<file path="config.mk">
export PLATFORM = asap7
export DESIGN_NAME = rom_sample_streamer
export DESIGN_NICKNAME = d
export VERILOG_FILES = /design/src/rtl/rom_sample_streamer_pkg.sv /design/src/rtl/sample_addr_counter.sv /design/src/rtl/rom_sample_streamer.sv
export SDC_FILE = /design/constraint.sdc
export NUM_CORES = 1
export LEC_CHECK = 0
export BUFFER_PORTS_ARGS = -buffer_cell BUFx2_ASAP7_75t_R
export CAP_MARGIN = 30
export CORE_ASPECT_RATIO = 1.1
export CORE_UTILIZATION = 40
export CORNER = WC
export DETAILED_ROUTE_END_ITERATION = 16
export PLACE_DENSITY = 0.68
export SLEW_MARGIN = 30
export SYNTH_ARGS = -nofsm -noshare
export SYNTH_HDL_FRONTEND = slang
export SYNTH_SLANG_ARGS = --single-unit
</file>
<file path="constraint.sdc">
# times in ps, capacitances in fF
create_clock -name clk -period 481 [get_ports clk]
set_input_delay 72.15 -clock clk [delete_from_list [all_inputs] [get_ports clk]]
set_output_delay 72.15 -clock clk [all_outputs]
set_load 0.5 [all_outputs]
</file>
<file path="src/rtl/rom_sample_streamer_pkg.sv">
// Shared types and default widths for the ROM sample streamer.
// Holds the playback state enum and a helper that classifies "busy" states.
package rom_sample_streamer_pkg;

  localparam int ADDR_W_DEF = 16;
  localparam int DATA_W_DEF = 24;

  typedef enum logic [2:0] {
    ST_IDLE    = 3'd0,
    ST_FETCH   = 3'd1,
    ST_WAIT    = 3'd2,
    ST_PRESENT = 3'd3,
    ST_DONE    = 3'd4
  } state_t;

  function automatic logic is_busy(input state_t s);
    return (s == ST_FETCH) || (s == ST_WAIT) || (s == ST_PRESENT);
  endfunction

endpackage

</file>
<file path="src/rtl/sample_addr_counter.sv">
// ROM address register: increments with wrap-to-zero after LAST_ADDR, clear has priority.
module sample_addr_counter #(
  parameter int                ADDR_W    = 16,
  parameter logic [ADDR_W-1:0] LAST_ADDR = '1
) (
  input  logic              clk,
  input  logic              reset,
  input  logic              inc,
  input  logic              clr,
  output logic [ADDR_W-1:0] addr,
  output logic              at_last
);
  logic [ADDR_W-1:0] addr_q, addr_d;

  always_comb begin
    addr_d = addr_q;
    if (clr) begin
      addr_d = '0;
    end else if (inc) begin
      addr_d = (addr_q == LAST_ADDR) ? '0 : addr_q + ADDR_W'(1);
    end
  end

  always_ff @(posedge clk) begin
    if (!reset) begin
      addr_q <= '0;
    end else begin
      addr_q <= addr_d;
    end
  end

  assign addr    = addr_q;
  assign at_last = (addr_q == LAST_ADDR);
endmodule

</file>
<file path="src/rtl/rom_sample_streamer.sv">
// Streams samples from a 1-cycle registered ROM to an audio codec FIFO.
// One sample per FETCH/WAIT/PRESENT round; supports looping and one-shot playback.
module rom_sample_streamer
  import rom_sample_streamer_pkg::*;
#(
  parameter int                ADDR_W    = ADDR_W_DEF,
  parameter int                DATA_W    = DATA_W_DEF,
  parameter logic [ADDR_W-1:0] LAST_ADDR = ADDR_W'(16'hFFFF)
) (
  input  logic              clk,
  input  logic              reset,
  input  logic              play,
  input  logic              loop,
  input  logic              write_ready,
  input  logic [DATA_W-1:0] rom_q,
  output logic [ADDR_W-1:0] rom_addr,
  output logic              write,
  output logic [DATA_W-1:0] writedata_left,
  output logic [DATA_W-1:0] writedata_right,
  output logic              busy,
  output logic              done,
  output state_t            state_dbg
);
  state_t            state_q, state_d;
  logic [DATA_W-1:0] sample_q, sample_d;
  logic              busy_q, busy_d;
  logic              done_q, done_d;
  logic              addr_inc, addr_clr, at_last;

  sample_addr_counter #(
    .ADDR_W   (ADDR_W),
    .LAST_ADDR(LAST_ADDR)
  ) u_addr (
    .clk    (clk),
    .reset  (reset),
    .inc    (addr_inc),
    .clr    (addr_clr),
    .addr   (rom_addr),
    .at_last(at_last)
  );

  always_comb begin
    state_d  = state_q;
    sample_d = sample_q;
    addr_inc = 1'b0;
    addr_clr = 1'b0;
    case (state_q)
      ST_IDLE:  if (play) state_d = ST_FETCH;
      ST_FETCH: state_d = ST_WAIT;
      ST_WAIT: begin
        sample_d = rom_q;
        state_d  = ST_PRESENT;
      end
      ST_PRESENT: begin
        // Stall here until the codec accepts; play is only looked at on the accept cycle.
        if (write_ready) begin
          if (!at_last || loop) begin
            addr_inc = 1'b1;
            state_d  = play ? ST_FETCH : ST_IDLE;
          end else begin
            state_d = ST_DONE;
          end
        end
      end
      ST_DONE: begin
        if (!play) begin
          addr_clr = 1'b1;
          state_d  = ST_IDLE;
        end
      end
      default: state_d = ST_IDLE;
    endcase
    busy_d = is_busy(state_d);
    done_d = (state_d == ST_DONE);
  end

  always_ff @(posedge clk) begin
    if (!reset) begin
      state_q  <= ST_IDLE;
      sample_q <= '0;
      busy_q   <= 1'b0;
      done_q   <= 1'b0;
    end else begin
      state_q  <= state_d;
      sample_q <= sample_d;
      busy_q   <= busy_d;
      done_q   <= done_d;
    end
  end

  assign write           = (state_q == ST_PRESENT) && write_ready;
  assign writedata_left  = sample_q;
  assign writedata_right = sample_q;
  assign busy            = busy_q;
  assign done            = done_q;
  assign state_dbg       = state_q;
endmodule

</file>
-- Word-level counts from Yosys, hierarchy flattened
Index checks and enable logic that the tools add are counted.
- output and inout port bits: 70
- register bits: 45
- logic and storage cells: 35
- bitwise gates (word level): 1
- muxes and demuxes: 12
- equality and inequality tests: 9
- $add $sub $neg: 1
- reductions and logical operators: 7
- operators by type and width (cell ; count):
    adder 16 x 1 -> 16 bit (second input constant) ; 1
    equality test 16 bit (second input constant) ; 1
    2-to-1 mux 16 bit ; 1
    case mux 3 bit (5 select lines) ; 1
    equality test 3 x 2 -> 1 bit (second input constant) ; 4
    2-to-1 mux 3 bit ; 4
    equality test 3 x 1 -> 1 bit (second input constant) ; 2
    equality test 3 bit (second input constant) ; 2
    2-to-1 mux 1 bit ; 6
    zero test 3 bit ; 1
    logical OR 1 bit ; 3
    OR reduction 2 bit ; 1
    logical AND 1 bit ; 1
    zero test 1 bit ; 1
    NOT 1 bit ; 1

-- Depth between registers and ports, before layout
Gate-level depths: netlist of the first run.
- depth after elaboration: 9
- depth in mapped cells: 7

-- Modules after synthesis
Synthesis of the first run repeated with hierarchy kept, for this count alone.
- cell total of the unflattened synthesis: 278
- area, all modules: 34.744 µm²
- modules (own cells, without submodules) (module ; area an instance (µm²) ; sequential area each (µm²) ; cells each ; instances):
    rom_sample_streamer ; 22.526 ; 8.165 ; 182 ; 1
    sample_addr_counter ; 12.218 ; 4.666 ; 96 ; 1

-- Worst setup path before layout of the first run
OpenSTA, ideal clock, no wires.
- path type: reg-to-reg
- start point: register u_addr.addr_q[0], in the netlist u_addr.addr[0]
- end point: register u_addr.addr_q[3], in the netlist u_addr.addr[3]
- stages on the path, launching flop included: 8
- buffers on the path: 2
- library setup time: 7.9 ps
- clock period less this slack: 450.7 ps
- data required time: 473.1 ps
- arrival: 442.8 ps
- setup slack: 30.3 ps
- cell sequence: DFFHQNx1 BUFx6f OR4x1 OR5x1 OA211x2 AO21x1 OA211x2 BUFx6f
- word-level cells in the longest chain between the ends: 6
- elaborated cells on any way between the ends: 8
- those cells by class: 1 x add/sub; 1 x eq/ne; 4 x mux; 2 x reduce/logical
- ends and longest elaborated chain (what ; RTL line ; RTL):
    from (decl) ; sample_addr_counter.sv:13 ; logic [ADDR_W-1:0] addr_q, addr_d;
    from (signal assigned) ; sample_addr_counter.sv:28 ; addr_q <= addr_d;
    parallel branches: the longest is 6 deep, another holds adder 16 x 1 -> 16 bit ; - ;
Several ways; the timed one is not identified.
A chain may end at the register's enable or synchronous reset.

-- Worst setup path after layout of the first run
- start point: register u_addr.addr_q[1], in the netlist u_addr.addr[1]
- end point: register u_addr.addr_q[10], in the netlist u_addr.addr[10]
The elaborated chain is that of the path after synthesis.

==> impl_metrics.json, run 1 <==
{
  "yosysMostFrequentCell": "BUFx2",
  "relSlewSlack_pct": 35.4,
  "postCtsSetupBuffers": 0,
  "p_leak_nw": 515,
  "cap_violations": 0,
  "route.m3.wl_um": 246,
  "cts_tree": "done",
  "dp_hpwl_um": 474,
  "fin_area_um2": 37.7,
  "status": "finished clean",
  "syn_area_um2": 32.2,
  "cp-start-kind": "flop",
  "path_class": "flop to flop",
  "hold_end": "writedata_left[3]",
  "clk_pin_slew_ps": 61,
  "p_switching_w": 0.0000451,
  "synthCells": 277,
  "fp.dieW_um": 10.6,
  "design_power_total_w": 0.000169,
  "detail_route.wl_per_cell_um": 1.55,
  "grt_pass1_wl_um": 999,
  "cp.arrival_ps": 504,
  "num_vias": 2253,
  "timing_hold_violations_final": 0,
  "worstPathRequired_ps": 542,
  "ys_ff_latch": 44,
  "swShare_pct": 26.6,
  "whs_path_depth": 2,
  "critPathMaxStageDelay_ps": 107,
  "postRouteWirelength_um": 611,
  "pre_cts_slack_ps": 48.3,
  "critPathMaxFanout": 6,
  "synth_nets": 306,
  "cp-end-kind": "flop",
  "yosysUniqueCellTypes": 26,
  "r2r_start": "u_addr.addr[1]",
  "drive_above_1_share_pct": 49.2,
  "ant_nets": 0,
  "synth.area.top_cells": "DFFHQNx1 40%, BUFx2 13%, OA211x2 10%",
  "gp_congestion": 0.516,
  "min_path_type": "input port to flop",
  "yosys_warnings": 1,
  "place_area_um2": 37.2,
  "synth.avg_cell_area_um2": 0.116,
  "gr-total-overflow": 0,
  "p_clk_share_pct": 21.5,
  "die_h_um": 11.4,
  "root_buffer": "BUFx2",
  "clock-sinks": 44,
  "seqPwrFrac_pct": 57.4,
  "core-area_um2": 77.8,
  "h-tree-depth": 2,
  "synth_top_area_cell": "DFFHQNx1",
  "critPathSlowestCell": "DFFHQNx1",
  "clock.fmax_ghz": 2.26,
  "clk_latency_ps": 81,
  "fin_crit_ps": 443,
  "rsz0062_at_grt": "no",
  "min_period_over_period_pct": 92.1,
  "dieArea_um2": 120,
  "cts.path.max_buffers": 2,
  "grt_pass1_vias": 2250,
  "synth_top_area_share_pct": 39.9,
  "start_util_pct": 41.4,
  "crit_path_frequent_cell": "OR4x1",
  "m2_length_um": 252,
  "final_cells": 395,
  "setup_viol": 0,
  "ys_seq_area_share_pct": 39.9,
  "final_net_count": 356,
  "slew_violations": 0,
  "finClkSkew_ps": 8.21,
  "cts_hold_buf": 0,
  "ir_worst_vdd_uv": 1330,
  "syn_to_final_growth_pct": 17.0,
  "setup_slack_ps": 37.9,
  "cts_made_buffers": 5,
  "fp-row-count": 34,
  "hold_start": "rom_q[3]",
  "port_buffers": 98,
  "worst-path-buf-inv": 0,
  "io_pins": 99,
  "drtIter0Drc": 52,
  "r2r_end": "u_addr.addr[10]",
  "ys_top_cells_by_count": "59 x BUFx2, 49 x INVx1, 44 x DFFHQNx1",
  "synthFlopType": "DFFHQNx1",
  "cts_resized": 0,
  "grt_max_degree": 49,
  "nFillCells": 444,
  "antenna_cells": 0,
  "path_cells": "OR4x1 -> OR4x2 -> OR4x1 -> XNOR2x2 -> AND2x2",
  "async_flop_share_pct": 0,
  "p_comb_share_pct": 21.2,
  "tns_ps": 0,
  "r2r_cells": 5,
  "first_pass_iters": 2,
  "drcViolationCount": 0,
  "wl_m4_um": 81,
  "worstMarginPinSlew_ps": 207,
  "r2r_slack_ps": 38,
  "cp_top_family": "simple AND/OR/NAND/NOR gates",
  "via_per_inst": 5.70,
  "cellPowerDensity_mw_per_mm2": 4500,
  "place_inst": 388,
  "grt_util_all_layers_pct": 6.24,
  "p_int_w": 0.000124
}
## how the worst max path moves through the flow
stage                       to           start  slack, ps  cells after the start
4_1_cts        u_addr.addr[12]  u_addr.addr[1]         39                      5
6_report       u_addr.addr[10]  u_addr.addr[1]         38                      5
2_1_floorplan   u_addr.addr[3]  u_addr.addr[0]         30                      7
3_3_place_gp    u_addr.addr[2]  u_addr.addr[1]         51                      5
3_5_place_dp    u_addr.addr[2]  u_addr.addr[1]         48                      5
5_1_grt        u_addr.addr[12]  u_addr.addr[1]         25                      5
## kinds of logic (layout without fill, tap and decap cells)
group / after synthesis / count (layout) / share of synthesized area (%)
compound gates: 45 / 45 / 15.9
xor+xnor: 5 / 5 / 2.49
buf+inv: 112 / 162 / 21.4
flops: 44 / 44 / 39.9
simple gates: 71 / 71 / 20.4
## worst register-to-register path: stages (launching register included)
cell      delay, ps
DFFHQNx1        107
OR4x1            84
OR4x2            83
OR4x1            72
XNOR2x2          50
AND2x2           27
## sequential cells by signal, summed over array words and instances (netlist names)
signal          flops
state_dbg           3
busy                1
u_addr.addr        16
writedata_left     24
## metrics by stage
| stage | utilization (%) | hold WS (ps) |
|---|---|---|
| 3_3_place_gp | 47.8 | 105 |
| 3_5_place_dp | 47.8 | 107 |
| 4_1_cts | 48.4 | 26.5 |
| 6_report | 48.4 | 30.1 |
| 5_1_grt | 48.4 | 20.1 |
| 2_1_floorplan | - | 96.8 |
## power groups by stage
stage               registers [W]   logic, W  clock network, W
global placement         0.000101  0.0000360                 0
CTS                     0.0000973  0.0000365         0.0000378
finish                  0.0000972  0.0000359         0.0000363
floorplan                0.000101  0.0000294                 0
global route            0.0000977  0.0000385         0.0000399
detailed placement       0.000101  0.0000363                 0
## layout make-up
class / instances / area (um2) / area share [%]
Clock buffer: 5 / 0.365 / 0.967
Inverter: 50 / 2.20 / 5.84
Timing Repair Buffer: 105 / 7.67 / 20.4
Clock inverter: 2 / 0.146 / 0.387
Sequential cell: 44 / 12.8 / 34.1
Multi-Input combinational cell: 121 / 12.5 / 33.1
Tap cell: 68 / 1.98 / 5.26
## layout by cell type, fill, tap and decap left out, types with 2 or more instances in the layout
| cell | synthesis | layout |
|---|---|---|
| BUFx2 | 59 | 109 |
| INVx1 | 49 | 49 |
| DFFHQNx1 | 44 | 44 |
| OA211x2 | 28 | 28 |
| NAND2x1 | 26 | 26 |
| AND3x1 | 9 | 9 |
| OR3x1 | 7 | 7 |
| OAI21x1 | 7 | 7 |
| OR4x1 | 6 | 6 |
| AND2x2 | 6 | 6 |
| OR2x2 | 5 | 5 |
| AO21x1 | 5 | 5 |
| XNOR2x2 | 5 | 5 |
| OR5x1 | 3 | 3 |
| NOR2x1 | 3 | 3 |
| OR4x2 | 2 | 2 |
| OA21x2 | 2 | 2 |
| AND4x1 | 2 | 2 |
| INVx3 | 0 | 2 |
## per-layer routing
layer / vias up / share of wire, % / track usage [%]
M1: 942 / - / -
M3: 143 / 40 / 10.9
M5: 0 / 4.9 / 2.31
M6: 0 / 0 / 0
M2: 1127 / 41 / 14.3
M7: - / 0 / 0
M4: 41 / 13 / 3.33
No activity file was read; power rests on OpenSTA's default activity.
==> run 2: changes to the inputs <==
--- a/config.mk
+++ b/config.mk
@@ -12,6 +12,7 @@
 export CORNER = WC
 export DETAILED_ROUTE_END_ITERATION = 16
 export PLACE_DENSITY = 0.68
+export SETUP_SLACK_MARGIN = 50.0
 export SLEW_MARGIN = 30
 export SYNTH_ARGS = -nofsm -noshare
 export SYNTH_HDL_FRONTEND = slang
==> constraint.sdc (replaced) <==
# times in ps, capacitances in fF
create_clock -name clk -period 470 [get_ports clk]
set_input_delay 70.5 -clock clk [delete_from_list [all_inputs] [get_ports clk]]
set_output_delay 70.5 -clock clk [all_outputs]
set_load 0.5 [all_outputs]
==> run 2 against run 1 <==
Net effect:
- die area unchanged
- first-iteration DRC count rose by 27%
- count of clock-buffer cells in the layout unchanged
- via count grew 4.5%
- setup slack improved by 14 ps
- sequential share of layout area is 1.2 points lower
- cell area is 3.7% higher
- critical path depth is the same
- largest power group unchanged
==> impl_metrics.json, run 2 (synthesis gave the netlist of run 1 again) <==
{
  "clock.fmax_ghz": 2.39,
  "critPathMaxStageDelay_ps": 93,
  "final_cell_mix": "125 x BUFx2, 48 x INVx1, 44 x DFFHQNx1",
  "final_net_count": 374,
  "use_m3_pct": 11.2,
  "final_common_cell": "BUFx2",
  "core-area_um2": 77.8,
  "worstMarginPinSlew_ps": 136,
  "cap_violations": 0,
  "syn_to_final_growth_pct": 21.3,
  "finClkSkew_ps": 9.21,
  "drive_above_1_share_pct": 52.2,
  "whs_path_depth": 2,
  "start_util_pct": 41.4,
  "root_buffer": "BUFx2",
  "clk_latency_ps": 83,
  "dp_hpwl_um": 476,
  "port_buffers": 98,
  "cts.path.max_buffers": 2,
  "fp.dieW_um": 10.6,
  "drcViolationCount": 0,
  "die_h_um": 11.4,
  "grt-busiest-layer": "M2",
  "fin_area_um2": 39.1,
  "status": "finished clean",
  "ant_nets": 0,
  "tns_ps": 0,
  "antenna_cells": 0,
  "io_pins": 99,
  "worstPathRequired_ps": 531,
  "detail_route.wl_per_cell_um": 1.54,
  "clk_pin_slew_ps": 65,
  "path_cells": "OR4x1 -> OR4x2 -> OR4x1 -> XNOR2x2 -> AND2x2",
  "dieArea_um2": 120,
  "clock-sinks": 44,
  "relSlewSlack_pct": 57.5,
  "cts_made_buffers": 5,
  "min_path_type": "input port to flop",
  "path_class": "flop to flop",
  "crit_path_frequent_cell": "OR4x1",
  "ir_worst_vdd_uv": 1140,
  "setup_viol": 0,
  "place_area_um2": 37.3,
  "critPathMaxFanout": 5,
  "min_period_over_period_pct": 88.9,
  "final_util_pct": 50.2,
  "use_m4_pct": 3.33,
  "num_vias": 2355,
  "m2_usage_pct": 14.3,
  "grt_pass1_wl_mm": 1.02,
  "first_pass_iters": 2,
  "slew_violations": 0,
  "r2r_cells": 5,
  "via_per_inst": 5.70,
  "fp-row-count": 34,
  "cp-start-kind": "flop",
  "h-tree-depth": 2,
  "largest_reg_flops": 24,
  "cts_tree": "done",
  "critPathSlowestCell": "DFFHQNx1",
  "rsz0062_at_grt": "yes",
  "gp_congestion": 0.513,
  "fin_crit_ps": 418,
  "cellPowerDensity_mw_per_mm2": 4460,
  "grt_max_degree": 49,
  "grt_pass1_vias": 2318,
  "cp.arrival_ps": 479,
  "gr-total-overflow": 0,
  "grt_util_all_layers_pct": 6.37,
  "drtIter0Drc": 66,
  "p_leak_nw": 548,
  "postRouteWirelength_um": 635,
  "timing_hold_violations_final": 0,
  "cp-end-kind": "flop"
}
-- run 2: metal layers --
metal / vias up / routed length [um]
M7: - / 0
M6: 0 / 0
M5: 0 / 36
M4: 47 / 81
M3: 153 / 262
M2: 1177 / 254
M1: 978 / -
-- run 2: worst max-delay path: cells and delay by family (launching register included) --
family	cells	cell delay [ps]
xor+xnor	1	50
flops	1	93
simple gates	4	255
-- run 2: power breakdown --
part           leakage [nW]  switching [W]  internal [W]
sequential              116     0.00000387     0.0000956
combinational           425      0.0000152     0.0000211
clock                  6.84      0.0000277     0.0000101
total                   548      0.0000468      0.000127
-- run 2: through the flow --
| step | worst slack (ps) | hold WS, ps | instances | power (W) |
|---|---|---|---|---|
| 3_3_place_gp | 43.9 | 104 | 390 | 0.000140 |
| 5_1_grt | 45.3 | 17.7 | 413 | 0.000181 |
| 4_1_cts | 47.8 | 22.6 | 405 | 0.000175 |
| 3_5_place_dp | 35.2 | 106 | 390 | 0.000140 |
| 6_report | 52.0 | 25.6 | 413 | 0.000174 |
| 2_1_floorplan | 19.8 | 96.1 | 277 | 0.000133 |
-- run 2: worst paths after layout --
check,slack [ps],end,from
worst max-delay path,52,u_addr.addr[10],u_addr.addr[3]
worst min-delay path,26,writedata_left[10],rom_q[10]
worst max register to register,52,u_addr.addr[10],u_addr.addr[3]
worst min register to register,106,u_addr.addr[14],u_addr.addr[14]
-- run 2: repair_timing --
action	CTS	global route
hold buffers	0	0
setup buffers	8	8
pin swaps	9	6
setup endpoints to repair	12	8
resized for setup	0	2
-- run 2: area by class of cell --
cell class / instances / area, um2
Fill cell: 439 / 38.8
Sequential cell: 44 / 12.8
Multi-Input combinational cell: 121 / 12.5
Timing Repair Buffer: 123 / 9.04
Inverter: 50 / 2.22
Tap cell: 68 / 1.98
Clock buffer: 5 / 0.365
Clock inverter: 2 / 0.146
==> run 3: changes to the inputs <==
--- a/config.mk
+++ b/config.mk
@@ -10,6 +10,7 @@
 export CORE_ASPECT_RATIO = 1.1
 export CORE_UTILIZATION = 40
 export CORNER = WC
+export CTS_BUF_LIST = BUFx8_ASAP7_75t_R
 export DETAILED_ROUTE_END_ITERATION = 16
 export PLACE_DENSITY = 0.68
 export SETUP_SLACK_MARGIN = 50.0
==> run 3 against run 2 <==
Net effect:
- sequential cell count unchanged
- clock power up 55%
- non-clock buffer count down 4
- critical path depth stayed put
- die area unchanged
- register-to-register slack is essentially flat
- count of clock-buffer cells in the layout unchanged
- clock skew down 6.0 ps
- worst hold slack improved by 26 ps
- utilization increased by 0.24 points
- cell area increased by 0.49%
- largest cell class unchanged
- largest power group unchanged
==> impl_metrics.json, run 3 (synthesis gave the netlist of run 1 again) <==
{
  "grt_pass1_vias": 2294,
  "r2r_end": "u_addr.addr[12]",
  "slew_violations": 0,
  "final_common_cell": "BUFx2",
  "finClkSkew_ps": 3.20,
  "p_leak_nw": 551,
  "min_period_over_period_pct": 88.8,
  "clk_latency_ps": 68,
  "drtIter0Drc": 51,
  "dieArea_um2": 120,
  "worstMarginPinSlew_ps": 136,
  "cts_tree": "done",
  "final_cell_mix": "117 x BUFx2, 49 x INVx1, 44 x DFFHQNx1",
  "via_per_inst": 5.70,
  "first_pass_iters": 2,
  "place_area_um2": 37.3,
  "start_util_pct": 41.4,
  "root_buffer": "BUFx8",
  "min_path_type": "input port to flop",
  "drive_above_1_share_pct": 51.3,
  "r2r_slack_ps": 53,
  "setup_viol": 0,
  "postRouteWirelength_um": 627,
  "tns_ps": 0,
  "core-area_um2": 77.8,
  "clk_pin_slew_ps": 25,
  "cts_made_buffers": 5,
  "h-tree-depth": 2,
  "hold_end": "writedata_left[10]",
  "antenna_cells": 0,
  "syn_to_final_growth_pct": 21.9,
  "ant_nets": 0,
  "ir_worst_vdd_uv": 1530,
  "final_net_count": 370,
  "dp_hpwl_um": 476,
  "cts.path.max_buffers": 2,
  "gr-total-overflow": 0,
  "nFillCells": 435,
  "route.m3.wl_um": 259,
  "rsz0062_at_grt": "yes",
  "cts_hold_buf": 0,
  "die_h_um": 11.4,
  "grt_util_all_layers_pct": 6.33,
  "gp_congestion": 0.513,
  "fin_crit_ps": 417,
  "path_class": "flop to flop",
  "wl_m4_um": 78,
  "r2r_start": "u_addr.addr[3]",
  "grt_max_degree": 49,
  "relSlewSlack_pct": 57.6,
  "timing_hold_violations_final": 0,
  "clock-sinks": 44,
  "whs_path_depth": 2,
  "fin_area_um2": 39.2,
  "critPathMaxFanout": 6,
  "drcViolationCount": 0,
  "clock.fmax_ghz": 2.40,
  "io_pins": 99,
  "seqCellArea_um2": 12.8,
  "status": "finished clean",
  "fp.dieW_um": 10.6,
  "multiInputGateArea_um2": 12.5,
  "cellPowerDensity_mw_per_mm2": 4980,
  "cp-start-kind": "flop",
  "fp-row-count": 34,
  "cap_violations": 0,
  "cp.arrival_ps": 468,
  "hold_start": "rom_q[10]",
  "grt_pass1_wl_mm": 1.01,
  "detail_route.wl_per_cell_um": 1.53,
  "num_vias": 2331,
  "worstPathRequired_ps": 520,
  "port_buffers": 98,
  "m2_length_um": 253,
  "cp-end-kind": "flop",
  "largest_reg_flops": 24,
  "r2r_cells": 5
}
## run 3: area by class of cell
class / count / area share [%]
sequential: 44 / 32.7
multi-input combinational: 121 / 31.8
timing repair buffer: 119 / 22.3
inverter: 50 / 5.61
tap: 68 / 5.05
clock buffer: 5 / 2.23
clock inverter: 2 / 0.371
## run 3: metal layers
metal	global-route usage [%]	part of all wire, %
M2	14.3	40
M3	11.1	41
M4	3.43	12
M5	2.51	5.6
M6	0	0
M7	0	0
## run 3: how the worst max path moves through the flow
stage | endpoint | from | slack, ps | depth (start not counted)
detailed placement | u_addr.addr[0] | u_addr.addr[2] | 35 | 6
global placement | u_addr.addr[0] | u_addr.addr[2] | 44 | 6
finish | u_addr.addr[12] | u_addr.addr[3] | 53 | 5
global route | u_addr.addr[12] | u_addr.addr[3] | 47 | 5
floorplan | u_addr.addr[3] | u_addr.addr[0] | 20 | 7
CTS | u_addr.addr[10] | u_addr.addr[3] | 55 | 5
## run 3: per-stage QoR
step                      worst slack (ps)  total power (W)  hold WS (ps)  std cells  util [%]
after detailed placement              35.2         0.000140           106        390      48.0
after global placement                43.9         0.000140           104        390      48.0
final                                 52.7         0.000195          51.4        409      50.4
after CTS                             54.7         0.000197          50.6        402      49.8
after global routing                  47.4         0.000202          49.1        409      50.4
after floorplan                       19.8         0.000133          96.1        277         -
## run 3: worst max-delay path: stages (launching register included)
cell,delay [ps]
DFFHQNx1,83
OR4x1,84
OR3x1,65
OR4x1,86
XNOR2x2,53
AND2x2,28
## run 3: what timing repair did
item / in CTS / in global routing
setup buffers: 5 / 7
pin swaps: 3 / 8
resized for setup: 0 / 1
setup endpoints to repair: 6 / 6
gates cloned: 0 / 0
## run 3: report_power, final
| group | leakage, nW | internal (W) | switching, W |
|---|---|---|---|
| Clock | 18.6 | 0.0000298 | 0.0000288 |
| Combinational | 417 | 0.0000210 | 0.0000152 |
| Sequential | 116 | 0.0000964 | 0.00000387 |
| Total | 551 | 0.000147 | 0.0000478 |
